[src/rtl/soft_f_div_writer.sv]
// rtl/soft_f_div_writer.sv - splits full-width words into DATA_DIV narrow memory writes
//
// Accepts one DATA_WIDTH word per w_en/ready handshake and writes it LSB slice
// first, one SLICE_W slice per cycle, to addresses addr_in*DATA_DIV + k.
// Ports:
//   clk, rst            clock, synchronous active-high reset
//   w_en, addr_in,      word write request (taken when ready=1), word address,
//   data_in             word data
//   ready               block accepts a word at the next rising edge
//   mem_we, mem_addr,   narrow memory write strobe, address, data
//   mem_data
//   done                pulse with the last slice of an in-range word
//   err                 pulse with the last slice cycle of an out-of-range word
module soft_f_div_writer #(
  parameter int DATA_WIDTH = 32,
  parameter int DATA_DEPTH = 64,
  parameter int DATA_DIV   = 4,
  localparam int SLICE_W        = DATA_WIDTH / DATA_DIV,
  localparam int ADDR_IN_WIDTH  = (DATA_DEPTH > 1) ? $clog2(DATA_DEPTH) : 1,
  localparam int MEM_ADDR_WIDTH = (DATA_DEPTH * DATA_DIV > 1) ? $clog2(DATA_DEPTH * DATA_DIV) : 1
) (
  input  logic                      clk,
  input  logic                      rst,
  input  logic                      w_en,
  input  logic [ADDR_IN_WIDTH-1:0]  addr_in,
  input  logic [DATA_WIDTH-1:0]     data_in,
  output logic                      ready,
  output logic                      mem_we,
  output logic [MEM_ADDR_WIDTH-1:0] mem_addr,
  output logic [SLICE_W-1:0]        mem_data,
  output logic                      done,
  output logic                      err
);

  localparam int CW = (DATA_DIV > 1) ? $clog2(DATA_DIV) : 1;

  typedef enum logic {IDLE, WRITE} state_t;

  state_t                    state_q, state_d;
  logic [CW-1:0]             cnt_q, cnt_d;
  logic [DATA_WIDTH-1:0]     word_q, word_d;
  logic [MEM_ADDR_WIDTH-1:0] base_q, base_d;
  logic                      bad_q, bad_d;

  logic                      ready_d, mem_we_d, done_d, err_d;
  logic [MEM_ADDR_WIDTH-1:0] mem_addr_d;
  logic [SLICE_W-1:0]        mem_data_d;

  logic accept;
  logic in_bad;
  logic last_slice;
  logic next_is_last;

  assign accept       = w_en && ready;
  assign in_bad       = 32'(addr_in) >= 32'(DATA_DEPTH);
  assign last_slice   = (32'(cnt_q) == 32'(DATA_DIV - 1));
  assign next_is_last = (32'(cnt_q) + 32'd1 == 32'(DATA_DIV - 1));

  always_comb begin
    state_d    = state_q;
    cnt_d      = cnt_q;
    word_d     = word_q;
    base_d     = base_q;
    bad_d      = bad_q;
    ready_d    = ready;
    mem_we_d   = 1'b0;
    mem_addr_d = mem_addr;
    mem_data_d = mem_data;
    done_d     = 1'b0;
    err_d      = 1'b0;

    if (accept) begin
      // ready is only high in IDLE or in the last-slice cycle, so this branch
      // both starts a fresh word and chains a back-to-back word without a bubble.
      state_d = WRITE;
      cnt_d   = '0;
      word_d  = data_in;
      base_d  = MEM_ADDR_WIDTH'(addr_in) * MEM_ADDR_WIDTH'(DATA_DIV);
      bad_d   = in_bad;
      if (!in_bad) begin
        mem_we_d   = 1'b1;
        mem_addr_d = MEM_ADDR_WIDTH'(addr_in) * MEM_ADDR_WIDTH'(DATA_DIV);
        mem_data_d = data_in[SLICE_W-1:0];
      end
      ready_d = (DATA_DIV == 1);
      done_d  = (DATA_DIV == 1) && !in_bad;
      err_d   = (DATA_DIV == 1) && in_bad;
    end else if (state_q == WRITE && !last_slice) begin
      cnt_d  = cnt_q + CW'(1);
      // The held word is shifted so the next slice is always in the low bits.
      word_d = word_q >> SLICE_W;
      if (!bad_q) begin
        mem_we_d   = 1'b1;
        mem_addr_d = base_q + MEM_ADDR_WIDTH'(cnt_q) + MEM_ADDR_WIDTH'(1);
        mem_data_d = word_d[SLICE_W-1:0];
      end
      ready_d = next_is_last;
      done_d  = next_is_last && !bad_q;
      err_d   = next_is_last && bad_q;
    end else if (state_q == WRITE) begin
      state_d = IDLE;
      cnt_d   = '0;
      ready_d = 1'b1;
    end
  end

  always_ff @(posedge clk) begin
    if (rst) begin
      state_q  <= IDLE;
      cnt_q    <= '0;
      word_q   <= '0;
      base_q   <= '0;
      bad_q    <= 1'b0;
      ready    <= 1'b1;
      mem_we   <= 1'b0;
      mem_addr <= '0;
      mem_data <= '0;
      done     <= 1'b0;
      err      <= 1'b0;
    end else begin
      state_q  <= state_d;
      cnt_q    <= cnt_d;
      word_q   <= word_d;
      base_q   <= base_d;
      bad_q    <= bad_d;
      ready    <= ready_d;
      mem_we   <= mem_we_d;
      mem_addr <= mem_addr_d;
      mem_data <= mem_data_d;
      done     <= done_d;
      err      <= err_d;
    end
  end

endmodule

[config.mk]
export PLATFORM = ihp-sg13g2
export DESIGN_NAME = soft_f_div_writer
export DESIGN_NICKNAME = d
export VERILOG_FILES = /design/src/rtl/soft_f_div_writer.sv
export SDC_FILE = /design/constraint.sdc
export NUM_CORES = 1
export LEC_CHECK = 0
export ABC_AREA = 1
export BUFFER_PORTS_ARGS = -buffer_cell sg13g2_buf_2
export CAP_MARGIN = 20
export CORE_UTILIZATION = 48
export CTS_CLUSTER_SIZE = 6
export DETAILED_ROUTE_END_ITERATION = 10
export HOLD_SLACK_MARGIN = 0.12
export PLACE_DENSITY = 0.88
export SLEW_MARGIN = 20
export SYNTH_ARGS = -nofsm -noshare
export SYNTH_HDL_FRONTEND = slang
export SYNTH_SLANG_ARGS = --single-unit
[constraint.sdc]
create_clock -name clk -period 0.95 [get_ports clk]
set_input_delay 0.1425 -clock clk [delete_from_list [all_inputs] [get_ports clk]]
set_output_delay 0.1425 -clock clk [all_outputs]
set_load 0.05 [all_outputs]
Word-level counts from Yosys, hierarchy flattened
Index checks and enable logic that the tools add are counted.

cells by class
  $add $sub $neg = 4
  equality and inequality tests = 3
  mux-type cells = 15
  bitwise operators = 1
  reductions and logical operators = 8

operators with widths
  kind                   count
  $mux W32               2
  $mux W8                4
  $add A8 B1 Y8 const B  1
  $add A8 B2 Y8          1
  $mux W1                7
  $mux W2                2
  $reduce_bool A2 Y1     2
  $add A2 B1 Y3 const B  1
  $eq A3 B2 Y1 const B   1
  $reduce_bool A3 Y1     1
  $reduce_or A3 Y1       1
  $add A2 B1 Y2 const B  1
  $eq A2 B2 Y1 const B   1
  $logic_and A1 B1 Y1    2
  $ne A2 B2 Y1 const B   1
  $reduce_or A2 Y1       1
  $logic_not A1 Y1       1
  $not A1 Y1             1

word-level totals
  register bits = 60
  bits of input ports = 41
  output and inout port bits = 20
  word-level logic and storage cells = 40

Logic depth before layout (Yosys ltp)
  word-level depth = 5
  depth in mapped cells = 7

Worst setup path before layout
Ideal clock, no wire load.

  kind = register to register
  start = reg ready
  end = reg mem_addr[7]
  library setup time = 129 ps
  arrival = 927 ps
  slack = -105 ps
  stages on the path, launching flop included = 7
  path buffers = 2
  period minus slack after synthesis = 1055 ps
  cells stage by stage = dfrbpq_1 -> nand2_2 -> inv_2 -> buf_4 -> buf_2 -> a22oi_1 -> a21oi_1

on the way
  longest elaborated chain between the ends = 2
  elaborated cells on any way between the ends = 3
  classes of those cells = mux: 1; reduce/logical: 2

ends and longest elaborated chain
  what                                                  line  RTL
  start: declaration                                    27    output logic ready,
  start signal: assignment                              126   ready <= ready_d;
  $logic_and A1 B1 Y1 *                                 54    assign accept = w_en && ready;
  $mux W8 / $reduce_bool A2 Y1 (equally long branches)  n/a
  end signal: assignment                                128   mem_addr <= mem_addr_d;
  end: declaration                                      29    output logic [MEM_ADDR_WIDTH-1:0] mem_addr,

Mark *: on every way between the ends. The rest lies on a longest branch, timed or not.
A chain may end at the register's enable or synchronous reset.

Worst setup path after layout
  start = reg ready
  end = reg word_q[28]

on the way
  longest elaborated chain between the ends = 2
  elaborated cells on any way between the ends = 3
  classes of those cells = mux: 1; reduce/logical: 2

ends and longest elaborated chain
  what                                                   line  RTL
  $logic_and A1 B1 Y1 *                                  54
  $mux W32 / $reduce_bool A2 Y1 (equally long branches)  n/a
  end signal: assignment                                 123   word_q <= word_d;
  end: declaration                                       41    logic [DATA_WIDTH-1:0] word_q, word_d;

Marks and branches as above.

==> summary.md <==
| Metric | Value |
|---|---|
| I/O Buffers | `between 50 and 60` |
| Final Non-Filler Cells | `400` |
| Status | `complete, no violations` |
| Final period util | `96.3%` |
| Critical path capture point type | `flop` |
| Htree depth | `3` |
| Reg-to-Reg Start | `ready` |
| Design Area, Final | `5780 sq um` |
| Leakage | `between 200 and 250 nW` |
| Clk Latency, worst-skew pair | `240 ps` |
| Worst-path maximum fanout | `8` |
| Die X | `between 100 and 150 um` |
| Vias in the first global route | `2157` |
| Reg2reg path depth | `6` |
| Total core area | `8580 sq um` |
| Worst vdd ir | `roughly 7.5 mV` |
| Sink Count | `52` |
| Sequential fraction of the synthesis area | `58.5%` |
| DR vias/cell | `5.09` |
| Yosys warnings | `1` |
| Worst path slowest cell | `dfrbpq_2` |
| Share of cells above drive strength 1 | `29.0%` |
| RePlAce Congestion | `0.514` |
| Post-Syn Instances | `248` |
| Clk slew on worst S/H paths | `around 60 ps` |
| Root buf cell | `buf_4` |
| Top cell type's share of synthesized area | `58.5%` |
| Pre-Repair DR Iteration Count | `4` |
| CTS tree | `built` |
| Total CTS buffers | `9` |
| DRC viols | `0` |
| Actual slew at the worst max-slew pin | `between 150 and 200 ps` |
| Antenna-violating nets left | `0` |
| Max Cap Viol | `0` |
| Min-delay src | `data_in[6]` |
| Setup-failing EPs final | `0` |
| Pre-CTS setup slack | `-5.50 ps` |
| Post-Syn Area | `4350 sq um` |
| Routed WL per cell | `21.8 um` |
| DIE AREA | `17000 sq um` |
| Main synth FF type | `dfrbpq_1` |
| Finished Core Util | `67.4%` |
| PwrDens | `817 nW/um^2` |
| Required time of the worst setup path | `1060 ps` |
| Post-DP Area | `between 5000 and 6000 sq um` |
| Synth Area per Inst | `17.6 sq um` |
| Hold EP | `mem_data[6]` |
| Well-tap cell count | `0` |
| Top area cells in the synthesized netlist | `dfrbpq_1 59%, a21oi_1 6.7%, a22oi_1 6.5%` |
| Worst Hold Slack | `124 ps` |
| Final WS setup | `34.8 ps` |
| Placed cells | `369` |
| RSZ-0062 raised after global routing | `true` |
| Row count | `24` |
| Initial Util | `50.8%` |
| Hold Fails Final Rpt | `0` |
| Total number of vias | `2037` |
| Hold Crit Class | `in2reg` |
| Crit Path Class | `reg2reg` |
| HPWL after DPL | `~6.9 mm` |
| Synth top cells by count | `52 x dfrbpq_1, 32 x a21oi_1, 26 x a22oi_1` |
| Type of origin of the critical path | `flop` |
| Area leader, netlist | `dfrbpq_1` |
| Pin count of the biggest net entering global routing | `9` |
| Setup Skew | `11.2 ps` |
| R2r setup slk | `30 ps` |
| Yosys reg bits | `52` |
| Setup TNS | `0 ps` |
| GRT Resource Usage Total | `7.21%` |
| Max Clock Freq | `1090 MHz` |
| Initial DRC Count | `80` |
| Critical path cell sequence | `nand2_2 > inv_2 > buf_8 > buf_2 > a22oi_1 > nor2_1` |
| Crit path DAT | `1020 ps` |
| Max-fanout violation count | `0` |
| IO Pins | `approximately 60` |
| Post-Route WL | `8.73 mm` |
| Longest Clk Path Bufs | `2` |
| Aggregate global routing overflow | `0` |
| Power consumption | `4.72 mW` |
| Nets | `~440` |
| Most frequent cell after synthesis | `dfrbpq_1` |
| Initial antenna violation count | `0` |
| Synth unique cells | `22` |
| Antenna diodes | `0` |
| First-pass GRT wire length | `~14 mm` |
| Hold path cells | `3` |
| DIE HEIGHT | `about 130 um` |
| Layout area overhead | `32.7%` |
| Largest stage delay, worst path | `roughly 210 ps` |
| Fin. max-slew vios | `0` |
| FF-to-FF End | `word_q[28]` |
| Minimum clock period | `915 ps` |
| Rel. slew slack | `92.4%` |
[timing repair]
item / in CTS / in global routing
hold buffers: 10 / 2
setup buffers: 0 / 3
endpoints found under the hold margin: 10 / 2
setup endpoints to repair: 1 / 32
gates resized for setup: 1 / 14
pin swaps: 0 / 1
[registers in the layout, indices dropped and copies added, names as in the netlist]
signal    flops
base_q        6
cnt_q         2
done          1
mem_addr      8
mem_data      7
mem_we        1
ready         1
state_q       1
word_q       25
[cells in the final DEF (no fill, tap or decap), types with 10 or more instances in the layout]
cell / n
nor2b_1: 15
inv_1: 14
buf_4: 12
a21oi_2: 10
nand2_2: 14
a22oi_1: 26
nand2_1: 24
tiehi: 52
a21oi_1: 32
dlygate4sd3_1: 12
buf_2: 71
o21ai_1: 18
buf_1: 22
dfrbpq_1: 49
nor2_1: 14
[where the power goes]
group / internal (mW) / total [mW] / switching (mW)
clock: 0.397 / 0.882 / 0.485
sequential: 3.13 / 3.19 / 0.0523
combinational: 0.263 / 0.651 / 0.388
total: 3.80 / 4.72 / 0.925
[critical path, delay by kind of cell (launching register included)]
family                 cells  cell delay [ps]
flip-flops                 1              210
AND/OR/NAND/NOR            2              170
AO/OA/AOI/OAI              1               90
buffers and inverters      3              310
[layer usage]
| metal | vias to the layer above | wire length (um) | track usage, % | share of wire, % |
|---|---|---|---|---|
| Metal1 | 1131 | - | - | - |
| Metal2 | 888 | 4870 | 18.5 | 56 |
| Metal3 | 18 | 3740 | 11.1 | 43 |
| Metal4 | 0 | 121 | 0.164 | 1.4 |
| Metal5 | - | 0 | 0 | 0 |
[cells by family after synthesis]
family	synth area share, %
other cells	0.333
compound gates	20.2
simple gates	14.3
buf+inv	6.67
flops	58.5
[cell type report]
cell class,count,area [sq um]
clock buffer,12,152
clock inverter,4,21.8
fill,436,2800
inverter,12,72.6
multi-input combinational,159,1500
sequential,52,2550
tie,53,385
timing repair buffer,108,1090
[worst max-delay path by stage]
stage / end / cells past startpoint / start / slack (ps)
detailed placement: word_q[8] / 7 / w_en / -6
global route: mem_addr[2] / 7 / ready / -20
CTS: word_q[15] / 6 / cnt_q[0] / 0.7
floorplan: mem_addr[7] / 6 / ready / 0.4
global placement: word_q[8] / 7 / w_en / 60
finish: word_q[28] / 6 / ready / 30
Power figures use the tool's default switching activity.
